===== src/rtl/dnc_pkg.sv =====
// Shared definitions for the DNC write-head input sequencer: FSM states,
// fill constants and scalar capture order.
package dnc_pkg;

  typedef enum logic [2:0] {
    IDLE   = 3'd0,
    K_LOAD = 3'd1,
    K_WAIT = 3'd2,
    E_LOAD = 3'd3,
    E_WAIT = 3'd4,
    V_LOAD = 3'd5,
    V_WAIT = 3'd6,
    S_LOAD = 3'd7
  } state_t;

  localparam logic [63:0] ZERO_CONTROL = '0;
  localparam logic [63:0] ONE_CONTROL  = 64'd1;
  localparam logic [63:0] ZERO_DATA    = '0;

  localparam logic [1:0] BETA_IDX = 2'd0;
  localparam logic [1:0] GA_IDX   = 2'd1;
  localparam logic [1:0] GW_IDX   = 2'd2;

  function automatic logic is_load(input state_t s);
    return (s == K_LOAD) || (s == E_LOAD) || (s == V_LOAD) || (s == S_LOAD);
  endfunction

endpackage


===== src/rtl/accelerator_vector_phase_counter.sv =====
// Element counter shared by the three vector phases and the scalar phase;
// o_last flags that the current count equals the phase limit.
module accelerator_vector_phase_counter
  import dnc_pkg::*;
#(
  parameter int unsigned CONTROL_SIZE = 64
) (
  input  logic                    i_clk,
  input  logic                    i_rst_n,
  input  logic                    i_clear,
  input  logic                    i_inc,
  input  logic [CONTROL_SIZE-1:0] i_limit,
  output logic [CONTROL_SIZE-1:0] o_count,
  output logic                    o_last
);

  logic [CONTROL_SIZE-1:0] r_count;

  always_ff @(posedge i_clk or negedge i_rst_n) begin
    if (!i_rst_n) begin
      r_count <= CONTROL_SIZE'(ZERO_CONTROL);
    end else if (i_clear) begin
      r_count <= CONTROL_SIZE'(ZERO_CONTROL);
    end else if (i_inc) begin
      r_count <= r_count + CONTROL_SIZE'(ONE_CONTROL);
    end
  end

  assign o_count = r_count;
  assign o_last  = (r_count == i_limit);

endmodule


===== src/rtl/accelerator_write_heads_sequencer.sv =====
// Demultiplexes one controller stream into the key, erase and write-vector
// units (W words each), then captures beta, ga and gw.
module accelerator_write_heads_sequencer
  import dnc_pkg::*;
#(
  parameter int unsigned DATA_SIZE    = 64,
  parameter int unsigned CONTROL_SIZE = 64
) (
  input  logic                 CLK,
  input  logic                 RST,
  input  logic                 START,
  output logic                 READY,
  input  logic [DATA_SIZE-1:0] SIZE_W_IN,
  input  logic                 DATA_IN_ENABLE,
  input  logic [DATA_SIZE-1:0] DATA_IN,
  output logic                 DATA_IN_READY,
  output logic [DATA_SIZE-1:0] DATA_OUT,
  output logic                 K_START,
  output logic                 E_START,
  output logic                 V_START,
  output logic                 K_IN_ENABLE,
  output logic                 E_IN_ENABLE,
  output logic                 V_IN_ENABLE,
  input  logic                 K_READY,
  input  logic                 E_READY,
  input  logic                 V_READY,
  output logic [DATA_SIZE-1:0] BETA_OUT,
  output logic [DATA_SIZE-1:0] GA_OUT,
  output logic [DATA_SIZE-1:0] GW_OUT,
  output logic                 SCALAR_OUT_ENABLE
);

  state_t r_state;
  state_t w_next_state;

  logic [DATA_SIZE-1:0]    r_size;
  logic [DATA_SIZE-1:0]    r_data_out;
  logic [DATA_SIZE-1:0]    r_beta;
  logic [DATA_SIZE-1:0]    r_ga;
  logic [DATA_SIZE-1:0]    r_gw;
  logic                    r_din_ready;
  logic                    r_ready;
  logic                    r_scalar_en;
  logic                    r_k_start;
  logic                    r_e_start;
  logic                    r_v_start;
  logic                    r_k_en;
  logic                    r_e_en;
  logic                    r_v_en;

  logic                    w_xfer;
  logic                    w_fwd;
  logic                    w_cnt_clear;
  logic                    w_cnt_inc;
  logic                    w_last;
  logic [CONTROL_SIZE-1:0] w_count;
  logic [CONTROL_SIZE-1:0] w_limit;
  logic                    w_k_start;
  logic                    w_e_start;
  logic                    w_v_start;
  logic                    w_ready;
  logic                    w_din_ready;

  assign w_xfer = DATA_IN_ENABLE & r_din_ready;
  assign w_fwd  = w_xfer & ((r_state == K_LOAD) | (r_state == E_LOAD) | (r_state == V_LOAD));

  // The scalar phase reuses the element counter with a fixed limit of GW_IDX.
  assign w_limit = (r_state == S_LOAD) ? CONTROL_SIZE'(GW_IDX)
                                       : CONTROL_SIZE'(r_size) - CONTROL_SIZE'(ONE_CONTROL);

  accelerator_vector_phase_counter #(
    .CONTROL_SIZE(CONTROL_SIZE)
  ) u_phase_counter (
    .i_clk  (CLK),
    .i_rst_n(RST),
    .i_clear(w_cnt_clear),
    .i_inc  (w_cnt_inc),
    .i_limit(w_limit),
    .o_count(w_count),
    .o_last (w_last)
  );

  always_ff @(posedge CLK or negedge RST) begin
    if (!RST) begin
      r_state <= IDLE;
    end else begin
      r_state <= w_next_state;
    end
  end

  always_comb begin
    w_next_state = r_state;
    w_cnt_clear  = 1'b0;
    w_cnt_inc    = 1'b0;
    w_k_start    = 1'b0;
    w_e_start    = 1'b0;
    w_v_start    = 1'b0;
    w_ready      = 1'b0;
    case (r_state)
      IDLE: begin
        if (START) begin
          w_cnt_clear = 1'b1;
          if (SIZE_W_IN == DATA_SIZE'(ZERO_DATA)) begin
            w_next_state = S_LOAD;
          end else begin
            w_next_state = K_LOAD;
            w_k_start    = 1'b1;
          end
        end
      end
      K_LOAD, E_LOAD, V_LOAD: begin
        if (w_xfer) begin
          if (w_last) begin
            w_cnt_clear = 1'b1;
            if (r_state == K_LOAD)      w_next_state = K_WAIT;
            else if (r_state == E_LOAD) w_next_state = E_WAIT;
            else                        w_next_state = V_WAIT;
          end else begin
            w_cnt_inc = 1'b1;
          end
        end
      end
      K_WAIT: begin
        if (K_READY) begin
          w_e_start    = 1'b1;
          w_next_state = E_LOAD;
        end
      end
      E_WAIT: begin
        if (E_READY) begin
          w_v_start    = 1'b1;
          w_next_state = V_LOAD;
        end
      end
      V_WAIT: begin
        if (V_READY) begin
          w_next_state = S_LOAD;
        end
      end
      S_LOAD: begin
        // READY is shown while still in S_LOAD so a START cannot collide with it.
        if (r_ready) begin
          w_next_state = IDLE;
        end else if (w_xfer) begin
          if (w_last) begin
            w_cnt_clear = 1'b1;
            w_ready     = 1'b1;
          end else begin
            w_cnt_inc = 1'b1;
          end
        end
      end
      default: w_next_state = IDLE;
    endcase
    w_din_ready = is_load(w_next_state) & ~w_ready;
  end

  always_ff @(posedge CLK or negedge RST) begin
    if (!RST) begin
      r_size      <= '0;
      r_data_out  <= '0;
      r_beta      <= '0;
      r_ga        <= '0;
      r_gw        <= '0;
      r_din_ready <= 1'b0;
      r_ready     <= 1'b0;
      r_scalar_en <= 1'b0;
      r_k_start   <= 1'b0;
      r_e_start   <= 1'b0;
      r_v_start   <= 1'b0;
      r_k_en      <= 1'b0;
      r_e_en      <= 1'b0;
      r_v_en      <= 1'b0;
    end else begin
      r_din_ready <= w_din_ready;
      r_ready     <= w_ready;
      r_scalar_en <= w_ready;
      r_k_start   <= w_k_start;
      r_e_start   <= w_e_start;
      r_v_start   <= w_v_start;
      r_k_en      <= w_fwd & (r_state == K_LOAD);
      r_e_en      <= w_fwd & (r_state == E_LOAD);
      r_v_en      <= w_fwd & (r_state == V_LOAD);
      if (w_fwd) begin
        r_data_out <= DATA_IN;
      end
      if (w_xfer && (r_state == S_LOAD)) begin
        if (w_count == CONTROL_SIZE'(BETA_IDX))    r_beta <= DATA_IN;
        else if (w_count == CONTROL_SIZE'(GA_IDX)) r_ga   <= DATA_IN;
        else                                       r_gw   <= DATA_IN;
      end
      if ((r_state == IDLE) && START) begin
        r_size <= SIZE_W_IN;
      end
    end
  end

  assign READY             = r_ready;
  assign DATA_IN_READY     = r_din_ready;
  assign DATA_OUT          = r_data_out;
  assign K_START           = r_k_start;
  assign E_START           = r_e_start;
  assign V_START           = r_v_start;
  assign K_IN_ENABLE       = r_k_en;
  assign E_IN_ENABLE       = r_e_en;
  assign V_IN_ENABLE       = r_v_en;
  assign BETA_OUT          = r_beta;
  assign GA_OUT            = r_ga;
  assign GW_OUT            = r_gw;
  assign SCALAR_OUT_ENABLE = r_scalar_en;

endmodule

===== config.mk =====
export PLATFORM = asap7
export DESIGN_NAME = accelerator_write_heads_sequencer
export DESIGN_NICKNAME = d
export VERILOG_FILES = /design/src/rtl/dnc_pkg.sv /design/src/rtl/accelerator_vector_phase_counter.sv /design/src/rtl/accelerator_write_heads_sequencer.sv
export SDC_FILE = /design/constraint.sdc
export NUM_CORES = 1
export LEC_CHECK = 0
export BUFFER_PORTS_ARGS = -buffer_cell BUFx4_ASAP7_75t_R
export CAP_MARGIN = 40
export CORE_MARGIN = 1
export CORE_UTILIZATION = 58
export CORNER = BC
export DETAILED_ROUTE_END_ITERATION = 6
export PLACE_DENSITY = 0.82
export REMOVE_ABC_BUFFERS = 1
export SLEW_MARGIN = 20
export SYNTH_ARGS = -nofsm -noshare
export SYNTH_HDL_FRONTEND = slang
export SYNTH_SLANG_ARGS = --single-unit

===== constraint.sdc =====
# times in ps, capacitances in fF
create_clock -name CLK -period 490 [get_ports CLK]
set_clock_uncertainty 5 [all_clocks]
set_input_delay 49 -clock CLK [delete_from_list [all_inputs] [get_ports CLK]]
set_output_delay 49 -clock CLK [all_outputs]
set_load 0.5 [all_outputs]

===== asap7_excerpts/config.mk =====
# Some lines of asap7/config.mk
# The design's config.mk overrides what is set with ?=.
export DONT_USE_CELLS          = *x1p*_ASAP7* *xp*_ASAP7*
export DONT_USE_CELLS          += SDF* ICG*
export IO_PLACER_H             ?= M4
export IO_PLACER_V             ?= M5
export MIN_ROUTING_LAYER       ?= M2
export MIN_CLK_ROUTING_LAYER   ?= M4
export MAX_ROUTING_LAYER       ?= M7

===== asap7_excerpts/tech.lef =====
# Some lines of asap7/lef/asap7_tech_1x_201209.lef
LAYER M2
  TYPE ROUTING ;
  DIRECTION HORIZONTAL ;
  WIDTH 0.018 ;
  PITCH 0.045 0.036 ;
END M2
LAYER M3
  TYPE ROUTING ;
  DIRECTION VERTICAL ;
  PITCH 0.036 ;
  WIDTH 0.018 ;
END M3
LAYER M4
  TYPE ROUTING ;
  DIRECTION HORIZONTAL ;
  PITCH 0.048 ;
  WIDTH 0.024 ;
END M4
LAYER M5
  TYPE ROUTING ;
  DIRECTION VERTICAL ;
  PITCH 0.048 ;
  WIDTH 0.024 ;
END M5
LAYER M6
  TYPE ROUTING ;
  DIRECTION HORIZONTAL ;
  PITCH 0.064 ;
  WIDTH 0.032 ;
END M6
LAYER M7
  TYPE ROUTING ;
  DIRECTION VERTICAL ;
  PITCH 0.064 ;
  WIDTH 0.032 ;
  TYPE ROUTING ;
  DIRECTION VERTICAL ;
END M7
# Some lines of asap7/lef/asap7sc7p5t_28_R_1x_220121a.lef
SITE asap7sc7p5t
  CLASS CORE ;
  SIZE 0.054 BY 0.270 ;
END asap7sc7p5t

===== asap7_excerpts/setRC.tcl =====
# Some lines of asap7/setRC.tcl
# Resistance in kohm and capacitance in fF, per um of wire. Final timing uses extracted values instead.
set_layer_rc -layer M2 -resistance 4.62311E-02 -capacitance 1.84542E-01
set_layer_rc -layer M3 -resistance 3.63251E-02 -capacitance 1.53955E-01
set_layer_rc -layer M4 -resistance 2.03083E-02 -capacitance 1.89434E-01
set_layer_rc -layer M5 -resistance 1.93005E-02 -capacitance 1.71593E-01
set_layer_rc -layer M6 -resistance 1.18619E-02 -capacitance 1.76146E-01
set_layer_rc -layer M7 -resistance 1.25311E-02 -capacitance 1.47030E-01
set_wire_rc -signal -resistance 3.23151E-02 -capacitance 1.73323E-01
set_wire_rc -clock -resistance 5.13971E-02 -capacitance 1.44549E-01

===== asap7_excerpts/cells.lib =====
/* An excerpt, not the whole library; the values are those that the flow read. Cells: for some kinds
   of gate, the type with the most instances after synthesis (run 1). Some cells of the worst setup
   path after synthesis (run 1) are included. Some of that path's arcs have their delay table, in
   full. All files have the units and conditions of the first. Everything else is left out. */
/* asap7/lib/NLDM/asap7sc7p5t_AO_RVT_FF_nldm_211120.lib.gz */
library (asap7sc7p5t_AO_RVT_FF_nldm_211120) {
  delay_model : table_lookup;
  capacitive_load_unit (1,ff);
  leakage_power_unit : "1pW";
  time_unit : "1ps";
  voltage_unit : "1V";
  input_threshold_pct_fall : 50;
  input_threshold_pct_rise : 50;
  nom_temperature : 0;
  nom_voltage : 0.77;
  output_threshold_pct_fall : 50;
  output_threshold_pct_rise : 50;
  slew_lower_threshold_pct_fall : 10;
  slew_lower_threshold_pct_rise : 10;
  slew_upper_threshold_pct_fall : 90;
  slew_upper_threshold_pct_rise : 90;
  operating_conditions (PVT_0P77V_0C) {
    process : 1;
    temperature : 0;
    voltage : 0.77;
  }
  lu_table_template (delay_template_7x7_x1) {
    variable_1 : input_net_transition;
    variable_2 : total_output_net_capacitance;
  }
  cell (AO21x1_ASAP7_75t_R) {
    area : 0.08748;
    leakage_power () {
      value : 82.0151;
    }
    pin (Y) {
      direction : output;
      function : "(A1 * A2) + (B)";
      max_capacitance : 46.08;
    }
    pin (A1) {
      direction : input;
      capacitance : 0.620008;
    }
    pin (A2) {
      direction : input;
      capacitance : 0.634173;
    }
    pin (B) {
      direction : input;
      capacitance : 0.634463;
    }
  }
  cell (AOI21x1_ASAP7_75t_R) {
    area : 0.11664;
    pin (Y) {
      direction : output;
      function : "(!A1 * !B) + (!A2 * !B)";
      max_capacitance : 23.04;
      timing () {
        related_pin : "A2";
        timing_sense : negative_unate;
        timing_type : combinational;
        cell_rise (delay_template_7x7_x1) {
          index_1 ("5, 10, 20, 40, 80, 160, 320");
          index_2 ("0.36, 0.72, 1.44, 2.88, 5.76, 11.52, 23.04");
          values ( \
            "6.61904, 7.57595, 9.43794, 13.1391, 20.4504, 35.0378, 64.2007", \
            "7.76555, 8.77546, 10.6628, 14.3608, 21.6687, 36.3202, 65.4578", \
            "9.39493, 10.5845, 12.7651, 16.7629, 24.143, 38.7732, 67.8957", \
            "11.7534, 13.1869, 15.8286, 20.4805, 28.7235, 43.594, 72.5818", \
            "15.2158, 17.0023, 20.3459, 26.1667, 36.0269, 52.7429, 82.5106", \
            "20.6427, 22.9044, 27.1395, 34.3163, 46.5634, 66.3428, 100.886", \
            "29.273, 32.1719, 37.6842, 47.0505, 62.379, 87.3435, 128.041" \
          );
        }
      }
    }
    pin (A1) {
      direction : input;
      capacitance : 1.23979;
    }
    pin (A2) {
      direction : input;
      capacitance : 1.08977;
    }
    pin (B) {
      direction : input;
      capacitance : 1.24162;
    }
  }
}
/* asap7/lib/NLDM/asap7sc7p5t_INVBUF_RVT_FF_nldm_220122.lib.gz */
library (asap7sc7p5t_INVBUF_RVT_FF_nldm_211120) {
  cell (BUFx2_ASAP7_75t_R) {
    area : 0.0729;
    leakage_power () {
      value : 86.9786;
    }
    pin (Y) {
      direction : output;
      function : "A";
      max_capacitance : 92.16;
    }
    pin (A) {
      direction : input;
      capacitance : 0.577042;
    }
  }
  cell (INVx1_ASAP7_75t_R) {
    area : 0.04374;
    leakage_power () {
      value : 32.6162;
    }
    pin (Y) {
      direction : output;
      function : "!A";
      max_capacitance : 46.08;
    }
    pin (A) {
      direction : input;
      capacitance : 0.683716;
    }
  }
}
/* asap7/lib/NLDM/asap7sc7p5t_OA_RVT_FF_nldm_211120.lib.gz */
library (asap7sc7p5t_OA_RVT_FF_nldm_211120) {
  cell (OA21x2_ASAP7_75t_R) {
    area : 0.10206;
    leakage_power () {
      value : 118.393;
    }
    pin (Y) {
      direction : output;
      function : "(A1 * B) + (A2 * B)";
      max_capacitance : 92.16;
    }
    pin (A1) {
      direction : input;
      capacitance : 0.618357;
    }
    pin (A2) {
      direction : input;
      capacitance : 0.64849;
    }
    pin (B) {
      direction : input;
      capacitance : 0.636321;
    }
  }
}
/* asap7/lib/NLDM/asap7sc7p5t_SIMPLE_RVT_FF_nldm_211120.lib.gz */
library (asap7sc7p5t_SIMPLE_RVT_FF_nldm_250407) {
  lu_table_template (delay_template_7x7) {
    variable_1 : input_net_transition;
    variable_2 : total_output_net_capacitance;
  }
  cell (OR2x6_ASAP7_75t_R) {
    area : 0.17496;
    pin (Y) {
      direction : output;
      function : "(A) + (B)";
      max_capacitance : 184.32;
      timing () {
        related_pin : "B";
        timing_sense : positive_unate;
        timing_type : combinational;
        cell_fall (delay_template_7x7) {
          index_1 ("5, 10, 20, 40, 80, 160, 320");
          index_2 ("2.88, 5.76, 11.52, 23.04, 46.08, 92.16, 184.32");
          values ( \
            "18.3755, 20.3946, 23.6763, 29.1725, 38.9046, 57.3727, 93.8161", \
            "19.5842, 21.6025, 24.8864, 30.3842, 40.1195, 58.591, 95.0375", \
            "21.9088, 23.9224, 27.1993, 32.7001, 42.4409, 60.9143, 97.3651", \
            "25.7401, 27.8116, 31.1491, 36.7153, 46.5087, 64.9737, 101.429", \
            "31.3391, 33.5084, 36.9886, 42.6791, 52.6359, 71.1958, 107.623", \
            "39.3928, 41.703, 45.4085, 51.3458, 61.4558, 80.0468, 116.536", \
            "50.9314, 53.4639, 57.5182, 63.8777, 74.4057, 93.2621, 129.676" \
          );
        }
      }
    }
    pin (A) {
      direction : input;
      capacitance : 1.11296;
    }
    pin (B) {
      direction : input;
      capacitance : 1.10821;
    }
  }
}
/* asap7/lib/NLDM/asap7sc7p5t_SEQ_RVT_FF_nldm_220123.lib */
library (asap7sc7p5t_SEQ_RVT_FF_nldm_220123) {
  cell (DFFASRHQNx1_ASAP7_75t_R) {
    area : 0.37908;
    leakage_power () {
      value : 190.671;
    }
    pin (QN) {
      direction : output;
      function : "IQN";
      max_capacitance : 46.08;
    }
    pin (CLK) {
      direction : input;
      capacitance : 0.503152;
    }
    pin (D) {
      direction : input;
      capacitance : 0.623429;
    }
    pin (RESETN) {
      direction : input;
      capacitance : 0.802909;
    }
    pin (SETN) {
      direction : input;
      capacitance : 1.16446;
    }
    ff (IQN,IQNN) {
      clear : "!SETN";
      clocked_on : "CLK";
      next_state : "!D";
      preset : "!RESETN";
    }
  }
}

; ---- Cells and area after synthesis (run 1), for the excerpt's cell types
[synth_cells_by_type]
columns = cell, n, area_um2
row1 = DFFASRHQNx1, 395, 149.737
row2 = AO21x1, 349, 30.531
row3 = INVx1, 323, 14.128
row4 = OA21x2, 161, 16.432
row5 = BUFx2, 151, 11.008
row6 = AOI21x1, 32, 3.732
row7 = OR2x6, 2, 0.350
row8 = other types (38), 950, 102.250
row9 = total, 2363, 328.167

; ---- Slew, load and delay along the worst setup path after synthesis (run 1)
; Ideal clock, no wire load.
[synth_launch]
path_type = reg2reg
launch_clock_arrival_ps = 0.0
[synth_path_arcs]
columns = cell, arc, edge_in_out, in_slew_ps, fanout, load_cap_fF, cell_delay_ps
row1 = DFFASRHQNx1, CLK -> QN, rise -> fall, 0.0, 6, 5.16, 52.9
row2 = OR5x2, D -> Y, fall -> fall, 37.6, 5, 3.20, 47.7
row3 = OR4x2, D -> Y, fall -> fall, 18.9, 7, 4.69, 40.3
row4 = OR5x2, D -> Y, fall -> fall, 20.8, 7, 4.24, 47.3
row5 = OR5x2, D -> Y, fall -> fall, 21.7, 6, 4.17, 47.2
row6 = OR3x2, B -> Y, fall -> fall, 21.5, 4, 3.52, 31.5
row7 = OR2x6, B -> Y, fall -> fall, 15.8, 4, 3.04, 21.0
row8 = OR4x1, D -> Y, fall -> fall, 9.1, 1, 1.33, 28.6
row9 = BUFx6f, A -> Y, fall -> fall, 13.5, 9, 6.00, 16.2
row10 = OR3x2, B -> Y, fall -> fall, 8.6, 3, 3.61, 28.8
row11 = OR2x6, B -> Y, fall -> fall, 15.7, 4, 4.44, 22.0
row12 = BUFx12f, A -> Y, fall -> fall, 9.8, 10, 8.46, 14.6
row13 = OR4x1, C -> Y, fall -> fall, 7.8, 2, 1.69, 29.2
row14 = AOI21x1, A2 -> Y, fall -> rise, 14.9, 1, 0.62, 9.4
[synth_capture]
arrival_time_ps = 436.6
t_required_ps = 469.9
setup_slack_ps = 33.4

==> impl_summary.log, run 1 <==
[metrics] status: finished, final reports clean
[metrics] number of standard cells after synthesis: 2,363
[metrics] clock tree from TritonCTS: built
[metrics] global-route wire length before repair: 13.4 mm
[metrics] Synth Register Bits: 395
[metrics] endpoint arrival time on the critical path: 535 ps
[metrics] final weighted congestion in routability-driven placement: 0.655
[metrics] number of detailed-route iterations in the first pass: 4
[metrics] hold crit path type: in -> reg
[metrics] antenna diode count: 0
[metrics] cell depth of the worst min-delay path: 3
[metrics] total number of placement rows: 87
[metrics] source-to-sink clock delay at the later pin of the worst-skew pair: 74 ps
[metrics] worst-path fanout max: 49
[metrics] drt wl/cell: 2.56 um
[metrics] number of maximum-capacitance constraint violations: 0
[metrics] total I/O pin count: 400
[metrics] maximum level of the CTS H-tree: 1
[metrics] Async SR Flop Fraction: 100%
[metrics] fraction of final layout cells with drive strength greater than 1: 36.4%
[metrics] pwr dens: 8070 nW/um^2
[metrics] via count of the first global-routing pass: 23,911
[metrics] critical path class: reg -> reg
[metrics] final setup violation count: 0
[metrics] area occupied by multi-input gates: 151 sq um
[metrics] CTS clk-pin slew, worst paths: 19 ps
[metrics] number of cells after detailed placement: 3,212
[metrics] Post-Place Setup Slack: 18.5 ps
[metrics] part of the Yosys area used for sequential elements: 45.6%
[metrics] TritonCTS buffer count: 21
[metrics] max-slew violation total from the final report: 0
[metrics] Final Hold Viols: 0
[metrics] grt total ovfl: 0
[metrics] maximum buffer depth of the clock tree: 3
[metrics] number of sinks handled by clock tree synthesis: 395
[metrics] post-route insts no fill: 3,486
[metrics] FF-to-FF path depth: 13
[metrics] maximum ir drop on the vdd rail: 4230 uV
[metrics] Initial Utilization: 58.8%
[metrics] post-layout minimum cycle time: 482 ps
[metrics] final worst slack: 7.66 ps
[metrics] end-of-flow core utilization: 73.6%
[metrics] footprint of the flip-flops and latches: 150 sq um
[metrics] DR iter-0 viols: 895
[metrics] area growth from synthesis to layout: 25.2%
[metrics] width of the die: 25.8 um
[metrics] Post-Syn Area: 328 sq um
[metrics] fill cell instance count of the final layout: 2,562
[metrics] most common flop cell mapped by yosys: DFFASRHQNx1
[metrics] count of vias placed by the detailed router: 26,958
[metrics] total of buffers placed on input and output ports: 399
[metrics] Die ar.: 665 sq um
[metrics] final worst-path cycle share: 98.4%
[metrics] clock group share of total power: 26.3%
[metrics] most common cell after layout, fill and taps aside: BUFx4
[metrics] syn_area_per_cell: 0.139 sq um
[metrics] clock tree root buffer cell: BUFx8
[metrics] timing-limited maximum frequency: 2.07 GHz
[metrics] sw power: 0.00126 W
[metrics] Final Total Pwr: 0.00332 W
[metrics] core region area: 558 sq um
[metrics] HPWL Detailed: 6.52 mm
[metrics] largest net degree at the start of global routing: 150
[metrics] count of nets after finishing: 3,433
[metrics] switching share of power: 38.1%
[metrics] DRC viols: 0
[metrics] total wire length after detailed routing: 8.92 mm
[metrics] setup repair after global routing missed its margin: no
[metrics] Logic pwr share: 38.8%
[metrics] sequential share of power: 34.9%
[metrics] Overall Global Routing Usage: 15.5%
[metrics] height of the die: 25.8 um
[metrics] top library cells by usage in the layout, fill and taps aside: BUFx4, DFFASRHQNx1, TIEHIx1
[metrics] transition at the pin with the smallest max-transition slack: 276 ps
[metrics] Worst Setup End Kind: flip-flop
[metrics] number of warnings issued by yosys: 1
[metrics] internal power summed over all cells: 0.00205 W
[metrics] vias per cell: 7.73
[metrics] static power due to leakage: 240 nW
[metrics] post-synthesis cell type count: 45
[metrics] critical path required time: 542 ps
[metrics] kind of launch point of the worst setup path: flip-flop
[metrics] Sum Neg Setup Slack: 0 ps
[metrics] Max-slew headroom: 13.8%
[metrics] number of routed nets with antenna violations: 0
==> synth_stat cells, types with 33 or more instances <==
master	count	area, sq um
DFFASRHQNx1	395	150
AO21x1	349	30.5
INVx1	323	14.1
OA21x2	161	16.4
BUFx2	151	11.0
AND2x2	142	12.4
NOR2x1	132	11.5
AND4x1	100	10.2
AND3x1	75	6.56
OAI21x1	67	7.81
OA211x2	46	5.37
OR3x1	46	4.02
AND5x1	41	4.78
OR4x1	40	4.08
NAND2x1	38	3.32
XNOR2x2	33	5.29
==> metrics by stage <==
step           instance area, sq um  hold WS, ps
3_5_place_dp                    383         42.5
4_1_cts                         408       0.0345
6_report                        411         3.50
5_1_grt                         411       0.0668
3_3_place_gp                    383         42.6
2_1_floorplan                   332         27.1
==> worst paths after layout <==
check | start | end | slack, ps
worst max register to register | r_size[2] | u_phase_counter.o_count[1] | 8
worst min-delay path | DATA_IN[36] | GA_OUT[36] | 4
min in group asynchronous | RST | GA_OUT[9] | 6
worst max-delay path | r_size[2] | u_phase_counter.o_count[1] | 8
max in group asynchronous | RST | DATA_OUT[10] | 282
worst min register to register | DATA_OUT[6] | DATA_OUT[6] | 43
==> state kept, by name (all words and copies together), names as in the netlist, 3 cells and up <==
name	cells
DATA_OUT	64
GW_OUT	64
r_state	3
GA_OUT	64
BETA_OUT	64
r_size	64
u_phase_counter.o_count	64
==> power by group through the flow <==
stage                     combinational [W]  clock (W)  sequential [W]
after floorplan                    0.000868          0         0.00119
after global placement              0.00121          0         0.00117
after detailed placement            0.00122          0         0.00118
after CTS                           0.00126   0.000875         0.00115
after global routing                0.00133   0.000907         0.00116
final                               0.00129   0.000874         0.00116
==> what timing repair did <==
| action | 4_1_cts | 5_1_grt |
|---|---|---|
| endpoints found under the setup margin | 0 | 1 |
| endpoints found under the hold margin | 310 | 74 |
| hold buffers | 211 | 23 |
| setup buffers | 0 | 0 |
| resized for setup | 0 | 3 |
==> cell type report <==
| class | instances | area share [%] |
|---|---|---|
| clock buffer | 24 | 1.66 |
| clock inverter | 13 | 0.596 |
| inverter | 323 | 3.44 |
| multi-input combinational | 1474 | 36.8 |
| sequential | 395 | 36.4 |
| tap | 174 | 1.24 |
| tie | 395 | 4.21 |
| timing repair buffer | 688 | 15.6 |
==> worst max-delay path: stages, from the launching register on <==
cell	delay [ps]
DFFASRHQNx1	54
AND5x1	44
AND5x1	61
AND5x1	37
OR3x1	15
XOR2x2	22
OR5x1	29
OR5x1	33
OR4x2	36
OR2x2	25
NAND2x2	13
BUFx6f	26
OA211x2	32
AO21x1	12
==> per-layer routing <==
metal / part of all wire [%] / wire length [um] / track usage (%) / up-vias
M1: - / - / - / 9544
M4: 13 / 1150 / 3.95 / 347
M6: 0.022 / 2 / 0 / 0
M7: 0 / 0 / 0 / -
M2: 32 / 2870 / 35.5 / 14576
M5: 4.1 / 364 / 3.63 / 2
M3: 51 / 4530 / 32.9 / 2489
==> cell families (layout without fill, tap and decap cells) <==
logic type,Yosys count,count (layout),synth area share [%]
simple gates,722,722,21.6
other cells,1,395,0.0133
buf+inv,493,1048,8.41
flops,395,395,45.6
compound gates,693,693,21.5
xor+xnor,59,59,2.88
Note: power is estimated with default switching activity, not from simulation.
==> run 2: changes to the inputs <==
CORE_UTILIZATION = 40   (was 58)
PLACE_DENSITY = not set   (was 0.82)
==> impl_summary.log, run 2 (synthesis results as in run 1) <==
[metrics] status: finished, final reports clean (unchanged)
[metrics] maximum buffer depth of the clock tree: 3 (unchanged)
[metrics] number of buffers and inverters on the critical path: 1 (unchanged)
[metrics] fill cell instance count of the final layout: 4,072 (was 2,562)
[metrics] max-slew violation total from the final report: 0 (unchanged)
[metrics] sequential share of power: 33.9% (was 34.9%)
[metrics] height of the die: 30.6 um (was 25.8 um)
[metrics] vias per cell: 7.43 (was 7.73)
[metrics] transition at the pin with the smallest max-transition slack: 239 ps (was 276 ps)
[metrics] count of vias placed by the detailed router: 26,798 (was 26,958)
[metrics] largest net degree at the start of global routing: 78 (was 150)
[metrics] cell depth of the worst min-delay path: 3 (unchanged)
[metrics] clock tree root buffer cell: BUFx8 (unchanged)
[metrics] most common cell after layout, fill and taps aside: BUFx4 (unchanged)
[metrics] cells along the critical path: AND4x1 -> AND4x1 -> AND2x2 -> XNOR2x2 -> AO32x1 -> OR5x1 -> OR4x1 -> OR4x2 -> OR2x2 -> NAND2x2 -> BUFx3 -> OA211x2 (was AND5x1 -> AND5x1 -> AND5x1 -> OR3x1 -> XOR2x2 -> OR5x1 -> OR5x1 -> OR4x2 -> OR2x2 -> NAND2x2 -> BUFx6f -> OA211x2 -> AO21x1)
[metrics] DR iter-0 viols: 689 (was 895)
[metrics] Final Hold Viols: 0 (unchanged)
[metrics] number of detailed-route iterations in the first pass: 4 (unchanged)
[metrics] M2 routed wirelength after detailed routing: 3.61 mm (was 2.87 mm)
[metrics] hold crit path type: in -> reg (unchanged)
[metrics] grt total ovfl: 0 (unchanged)
[metrics] Logic pwr share: 38.5% (was 38.8%)
[metrics] global-route track usage on M4: 3.62% (was 3.95%)
[metrics] kind of launch point of the worst setup path: flip-flop (unchanged)
[metrics] slowest cell on the critical path: AND4x1 (was AND5x1)
[metrics] static power due to leakage: 243 nW (was 240 nW)
[metrics] DRC viols: 0 (unchanged)
[metrics] endpoint arrival time on the critical path: 526 ps (was 535 ps)
[metrics] dominant cell type by count on the critical path: AND4x1 (was AND5x1)
[metrics] Post-Place Setup Slack: 26.5 ps (was 18.5 ps)
[metrics] core region area: 810 sq um (was 558 sq um)
[metrics] total number of placement rows: 105 (was 87)
[metrics] clock tree from TritonCTS: built (unchanged)
[metrics] final worst slack: 14.4 ps (was 7.66 ps)
[metrics] count of nets after finishing: 3,466 (was 3,433)
[metrics] Crit path max-delay family: simple AND/OR/NAND/NOR gates (unchanged)
[metrics] drt wl/cell: 2.61 um (was 2.56 um)
[metrics] post-route cell area: 416 sq um (was 411 sq um)
[metrics] amount of wire on M3 after detailed routing: 4.42 mm (was 4.53 mm)
[metrics] total wire length after detailed routing: 9.43 mm (was 8.92 mm)
[metrics] internal power summed over all cells: 0.00214 W (was 0.00205 W)
[metrics] Routed M4 length: 1.10 mm (was 1.15 mm)
[metrics] worst-path fanout max: 20 (was 49)
[metrics] Overall Global Routing Usage: 11.7% (was 15.5%)
[metrics] worst stage delay on the critical path: 55 ps (was 61 ps)
[metrics] number of routed nets with antenna violations: 0 (unchanged)
[metrics] total of buffers placed on input and output ports: 399 (unchanged)
[metrics] width of the die: 30.6 um (was 25.8 um)
[metrics] setup repair after global routing missed its margin: no (unchanged)
[metrics] maximum ir drop on the vdd rail: 3970 uV (was 4230 uV)
[metrics] antenna diode count: 0 (unchanged)
[metrics] Crit path depth: 12 (was 13)
[metrics] switching share of power: 37.4% (was 38.1%)
[metrics] timing-limited maximum frequency: 2.10 GHz (was 2.07 GHz)
[metrics] pwr dens: 8200 nW/um^2 (was 8070 nW/um^2)
[metrics] number of sinks handled by clock tree synthesis: 395 (unchanged)
[metrics] sw power: 0.00128 W (was 0.00126 W)
[metrics] Initial Utilization: 40.5% (was 58.8%)
[metrics] FF-to-FF path depth: 12 (was 13)
[metrics] standard cell area after detailed placement: 387 sq um (was 383 sq um)
[metrics] routing usage on M2: 28.4% (was 35.5%)
[metrics] final worst-path cycle share: 97.1% (was 98.4%)
[metrics] TritonCTS buffer count: 23 (was 21)
[metrics] CTS clk-pin slew, worst paths: 14 ps (was 19 ps)
[metrics] final weighted congestion in routability-driven placement: 0.644 (was 0.655)
[metrics] critical path class: reg -> reg (unchanged)
[metrics] HPWL Detailed: 7.05 mm (was 6.52 mm)
[metrics] final setup violation count: 0 (unchanged)
[metrics] global routing usage on M3: 23.1% (was 32.9%)
[metrics] source-to-sink clock delay at the later pin of the worst-skew pair: 77 ps (was 74 ps)
[metrics] number of maximum-capacitance constraint violations: 0 (unchanged)
[metrics] top library cells by usage in the layout, fill and taps aside: BUFx4, DFFASRHQNx1, TIEHIx1 (unchanged)
[metrics] Die ar.: 939 sq um (was 665 sq um)
[metrics] via count of the first global-routing pass: 23,624 (was 23,911)
[metrics] fraction of final layout cells with drive strength greater than 1: 37.0% (was 36.4%)
[metrics] Max-slew headroom: 25.3% (was 13.8%)
[metrics] Final Total Pwr: 0.00341 W (was 0.00332 W)
[metrics] area growth from synthesis to layout: 26.8% (was 25.2%)
[metrics] post-layout minimum cycle time: 476 ps (was 482 ps)
[metrics] most used routing layer: M2 (unchanged)
[metrics] post-cts gate resize count: 0 (unchanged)
[metrics] clock group share of total power: 27.5% (was 26.3%)
[metrics] maximum level of the CTS H-tree: 1 (unchanged)
[metrics] Worst Setup End Kind: flip-flop (unchanged)
[metrics] critical path required time: 541 ps (was 542 ps)
[metrics] total I/O pin count: 400 (unchanged)
[metrics] global-route wire length before repair: 14.0 mm (was 13.4 mm)
[run 2: per-stage QoR]
| step | std cells | hold WS, ps | TNS, ps | util (%) |
|---|---|---|---|---|
| 2_1_floorplan | 2587 | 27.1 | -44349 | - |
| 3_3_place_gp | 3312 | 42.6 | 0 | 47.8 |
| 3_5_place_dp | 3313 | 42.6 | 0 | 47.8 |
| 4_1_cts | 3601 | 0.138 | 0 | 51.2 |
| 5_1_grt | 3609 | 1.01 | 0 | 51.4 |
| 6_report | 3609 | 5.29 | 0 | 51.4 |
[run 2: area by class of cell]
type	count	area [sq um]	area share (%)
clock buffer	31	8.19	1.97
clock inverter	9	1.30	0.312
inverter	323	14.1	3.40
multi-input combinational	1474	151	36.3
sequential	395	150	36.0
tap	263	7.67	1.84
tie	395	17.3	4.15
timing repair buffer	719	66.8	16.1
[run 2: worst paths after layout]
kind                       slack [ps]         start                     endpoint
min reg2reg                        43  DATA_OUT[51]                 DATA_OUT[51]
min in group asynchronous           8           RST                 DATA_OUT[62]
max                                14     r_size[2]  u_phase_counter.o_count[43]
max reg2reg                        14     r_size[2]  u_phase_counter.o_count[43]
min                                 5    DATA_IN[3]                  BETA_OUT[3]
max in group asynchronous         353           RST  u_phase_counter.o_count[26]
[run 2: worst min-delay path, delay by kind of cell]
| kind | cells | cell delay [ps] |
|---|---|---|
| buf+inv | 2 | 31 |
| compound gates | 1 | 17 |
[run 2: power groups by stage]
| stage | sequential (W) | combinational, W | clock [W] |
|---|---|---|---|
| after floorplan | 0.00119 | 0.000868 | 0 |
| after global placement | 0.00117 | 0.00124 | 0 |
| after detailed placement | 0.00118 | 0.00125 | 0 |
| after CTS | 0.00116 | 0.00130 | 0.000949 |
| after global routing | 0.00116 | 0.00136 | 0.000983 |
| final | 0.00116 | 0.00131 | 0.000939 |
[run 2: timing repair]
action | in CTS | in global routing
hold buffers | 248 | 4
setup buffers | 0 | 0
endpoints found under the hold margin | 375 | 6
[run 2: per-layer routing]
metal | part of all wire [%] | vias up
M7 | 0 | -
M6 | 0 | 0
M5 | 3.2 | 4
M4 | 12 | 278
M3 | 47 | 1951
M2 | 38 | 14954
M1 | - | 9611
==> run 3: changes to the inputs <==
ABC_AREA = 1   (was not set)
==> impl_summary.log, run 3 <==
[metrics] worst-path fanout max: 34 (was 20)
[metrics] status: finished, final reports clean (unchanged)
[metrics] minimum setup slack among reg-to-reg paths: 25 ps (was 14 ps)
[metrics] Final Hold Viols: 0 (unchanged)
[metrics] area growth from synthesis to layout: 26.2% (was 26.8%)
[metrics] Die ar.: 991 sq um (was 939 sq um)
[metrics] cell taking the most area after synthesis: DFFASRHQNx1 (unchanged)
[metrics] clock tree from TritonCTS: built (unchanged)
[metrics] number of sinks handled by clock tree synthesis: 395 (unchanged)
[metrics] hold crit path type: in -> reg (unchanged)
[metrics] core region area: 858 sq um (was 810 sq um)
[metrics] end of the critical path: u_phase_counter.o_count[46] (was u_phase_counter.o_count[43])
[metrics] critical path required time: 543 ps (was 541 ps)
[metrics] source-to-sink clock delay at the later pin of the worst-skew pair: 76 ps (was 77 ps)
[metrics] height of the die: 31.5 um (was 30.6 um)
[metrics] total number of placement rows: 108 (was 105)
[metrics] most common cell after layout, fill and taps aside: INVx1 (was BUFx4)
[metrics] critical path class: reg -> reg (unchanged)
[metrics] total wire length after detailed routing: 10.0 mm (was 9.43 mm)
[metrics] area share of the largest cell type after synthesis: 43.1% (was 45.6%)
[metrics] width of the die: 31.5 um (was 30.6 um)
[metrics] start point of the worst hold path: SIZE_W_IN[11] (was DATA_IN[3])
[metrics] part of the Yosys area used for sequential elements: 43.1% (was 45.6%)
[metrics] global-route wire length before repair: 14.8 mm (was 14.0 mm)
[metrics] FF-to-FF path depth: 17 (was 12)
[metrics] post-synthesis cell type count: 32 (was 45)
[metrics] vias per cell: 6.94 (was 7.43)
[metrics] number of routed nets with antenna violations: 0 (unchanged)
[metrics] synth top area cells: DFFASRHQNx1, NOR2x1, NAND2x1 (was DFFASRHQNx1, AO21x1, OA21x2)
[metrics] TritonCTS buffer count: 23 (unchanged)
[metrics] setup repair after global routing missed its margin: no (unchanged)
[metrics] antenna diode count: 0 (unchanged)
[metrics] most common flop cell mapped by yosys: DFFASRHQNx1 (unchanged)
[metrics] global-route track usage on M4: 3.50% (was 3.62%)
[metrics] via count of the first global-routing pass: 24,840 (was 23,624)
[metrics] number of buffers inserted by post-CTS setup repair: 0 (unchanged)
[metrics] final worst-path cycle share: 94.8% (was 97.1%)
[metrics] DR iter-0 viols: 562 (was 689)
[metrics] most used routing layer: M2 (unchanged)
[metrics] count of nets after finishing: 3,805 (was 3,466)
[metrics] critical path startpoint: r_size[7] (was r_size[2])
[metrics] static power due to leakage: 266 nW (was 243 nW)
[metrics] HPWL Detailed: 7.80 mm (was 7.05 mm)
[metrics] post-layout minimum cycle time: 465 ps (was 476 ps)
[metrics] post-cts gate resize count: 0 (unchanged)
[metrics] global routing usage on M3: 23.3% (was 23.1%)
[metrics] top library cells by usage in the layout, fill and taps aside: INVx1, NOR2x1, NAND2x1, BUFx4 (was BUFx4, DFFASRHQNx1, TIEHIx1)
[metrics] Final Total Pwr: 0.00420 W (was 0.00341 W)
[metrics] timing-limited maximum frequency: 2.15 GHz (was 2.10 GHz)
[metrics] total of buffers placed on input and output ports: 399 (unchanged)
[metrics] Worst R2R Start: r_size[7] (was r_size[2])
[metrics] maximum ir drop on the vdd rail: 4280 uV (was 3970 uV)
[metrics] most frequent cell after synthesis: INVx1 (was DFFASRHQNx1)
[metrics] total I/O pin count: 400 (unchanged)
[metrics] Overall Global Routing Usage: 11.8% (was 11.7%)
[metrics] transition at the pin with the smallest max-transition slack: 197 ps (was 239 ps)
[metrics] Worst Setup End Kind: flip-flop (unchanged)
[metrics] DRC viols: 0 (unchanged)
[metrics] routing usage on M2: 28.7% (was 28.4%)
[metrics] final setup violation count: 0 (unchanged)
[metrics] end-of-flow core utilization: 51.1% (was 51.4%)
[metrics] CTS clk-pin slew, worst paths: 14 ps (about the same)
[metrics] post-route insts no fill: 3,958 (was 3,609)
[metrics] reg-to-reg critical path endpoint: u_phase_counter.o_count[46] (was u_phase_counter.o_count[43])
[metrics] worst slack on hold paths: 3.16 ps (was 5.29 ps)
[metrics] Post-Syn Area: 348 sq um (was 328 sq um)
[metrics] grt total ovfl: 0 (unchanged)
[metrics] fraction of final layout cells with drive strength greater than 1: 23.8% (was 37.0%)
[metrics] count of vias placed by the detailed router: 27,469 (was 26,798)
[metrics] largest net degree at the start of global routing: 107 (was 78)
[metrics] clock tree root buffer cell: BUFx8 (unchanged)
[metrics] pwr dens: 9580 nW/um^2 (was 8200 nW/um^2)
[metrics] number of warnings issued by yosys: 1 (unchanged)
[metrics] Async SR Flop Fraction: 100% (unchanged)
[metrics] syn_area_per_cell: 0.130 sq um (was 0.139 sq um)
[metrics] number of maximum-capacitance constraint violations: 0 (unchanged)
[metrics] final weighted congestion in routability-driven placement: 0.615 (was 0.644)
[metrics] number of standard cells after synthesis: 2,673 (was 2,363)
[metrics] number of cells after detailed placement: 3,657 (was 3,313)
[metrics] number of detailed-route iterations in the first pass: 4 (unchanged)
[metrics] ranking of synthesized cells by instance count: INVx1, NOR2x1, NAND2x1 (was DFFASRHQNx1, AO21x1, INVx1)
[metrics] Max-slew headroom: 38.4% (was 25.3%)
[metrics] max-slew violation total from the final report: 0 (unchanged)
[metrics] drt wl/cell: 2.53 um (was 2.61 um)
[metrics] maximum buffer depth of the clock tree: 3 (unchanged)
[metrics] Synth Register Bits: 395 (unchanged)
[metrics] kind of launch point of the worst setup path: flip-flop (unchanged)
[metrics] maximum level of the CTS H-tree: 1 (unchanged)
[metrics] Initial Utilization: 40.5% (about the same)
[metrics] endpoint arrival time on the critical path: 517 ps (was 526 ps)
[run 3: worst min-delay path by stage]
| stage | endpoint | slack (ps) | depth (start not counted) |
|---|---|---|---|
| global route | r_size[14] | 0.2 | 3 |
| detailed placement | GW_OUT[13] | 33 | 1 |
| global placement | GW_OUT[55] | 33 | 1 |
| finish | r_size[11] | 3 | 3 |
| CTS | E_START | 0.1 | 3 |
| floorplan | BETA_OUT[0] | 27 | 0 |
[run 3: through the flow]
step                worst slack, ps  TNS (ps)  instance area (sq um)
CTS                            36.0         0                    438
floorplan                      -429    -41728                    355
global placement               46.5         0                    409
finish                         25.4         0                    439
detailed placement             43.0         0                    410
global route                   9.42         0                    439
[run 3: report_power, final]
group          internal, W  switching [W]
logic             0.000768       0.000982
registers          0.00125       0.000280
clock network     0.000472       0.000453
total              0.00249        0.00171
[run 3: layer usage]
metal | up-vias | routed length [um]
M7 | - | 0
M6 | 0 | 0
M5 | 2 | 308
M4 | 297 | 1120
M3 | 1882 | 4740
M2 | 15329 | 3840
M1 | 9959 | -
[run 3: final cells by class]
| cell class | instances | area [sq um] |
|---|---|---|
| inverter | 430 | 18.8 |
| multi-input combinational | 1717 | 170 |
| clock inverter | 12 | 1.05 |
| fill | 4604 | 419 |
| tie | 395 | 17.3 |
| clock buffer | 30 | 7.98 |
| timing repair buffer | 708 | 66.3 |
| sequential | 395 | 150 |
| tap | 271 | 7.90 |
[run 3: critical path: stages, from the launching register on]
cell and delay (ps):
DFFASRHQNx1 62, NAND2x1 24, NOR2x1 23, NAND2x2 30, NOR2x2 31, NAND2x1 24
NOR2x1 16, NOR2x1 15, NOR3x1 16, NOR2x1 13, NOR2x1 12, NAND2x1 12
NOR2x1 11, NAND3x1 19, NOR3x1 28, AOI21x1 24, BUFx6f 29, AND3x1 28
[run 3: kinds of logic after synthesis]
kind of cell / count (synthesis) / synth area share (%)
AND/OR/NAND/NOR: 1153 / 31.3
buffers and inverters: 560 / 8.20
AO/OA/AOI/OAI: 505 / 14.7
flip-flops: 395 / 43.1
XOR/XNOR: 59 / 2.72
other: 1 / 0.0126
[run 3: what timing repair did]
action,4_1_cts,5_1_grt
hold buffers,252,4
hold endpoints to repair,372,6
endpoints found under the setup margin,0,0
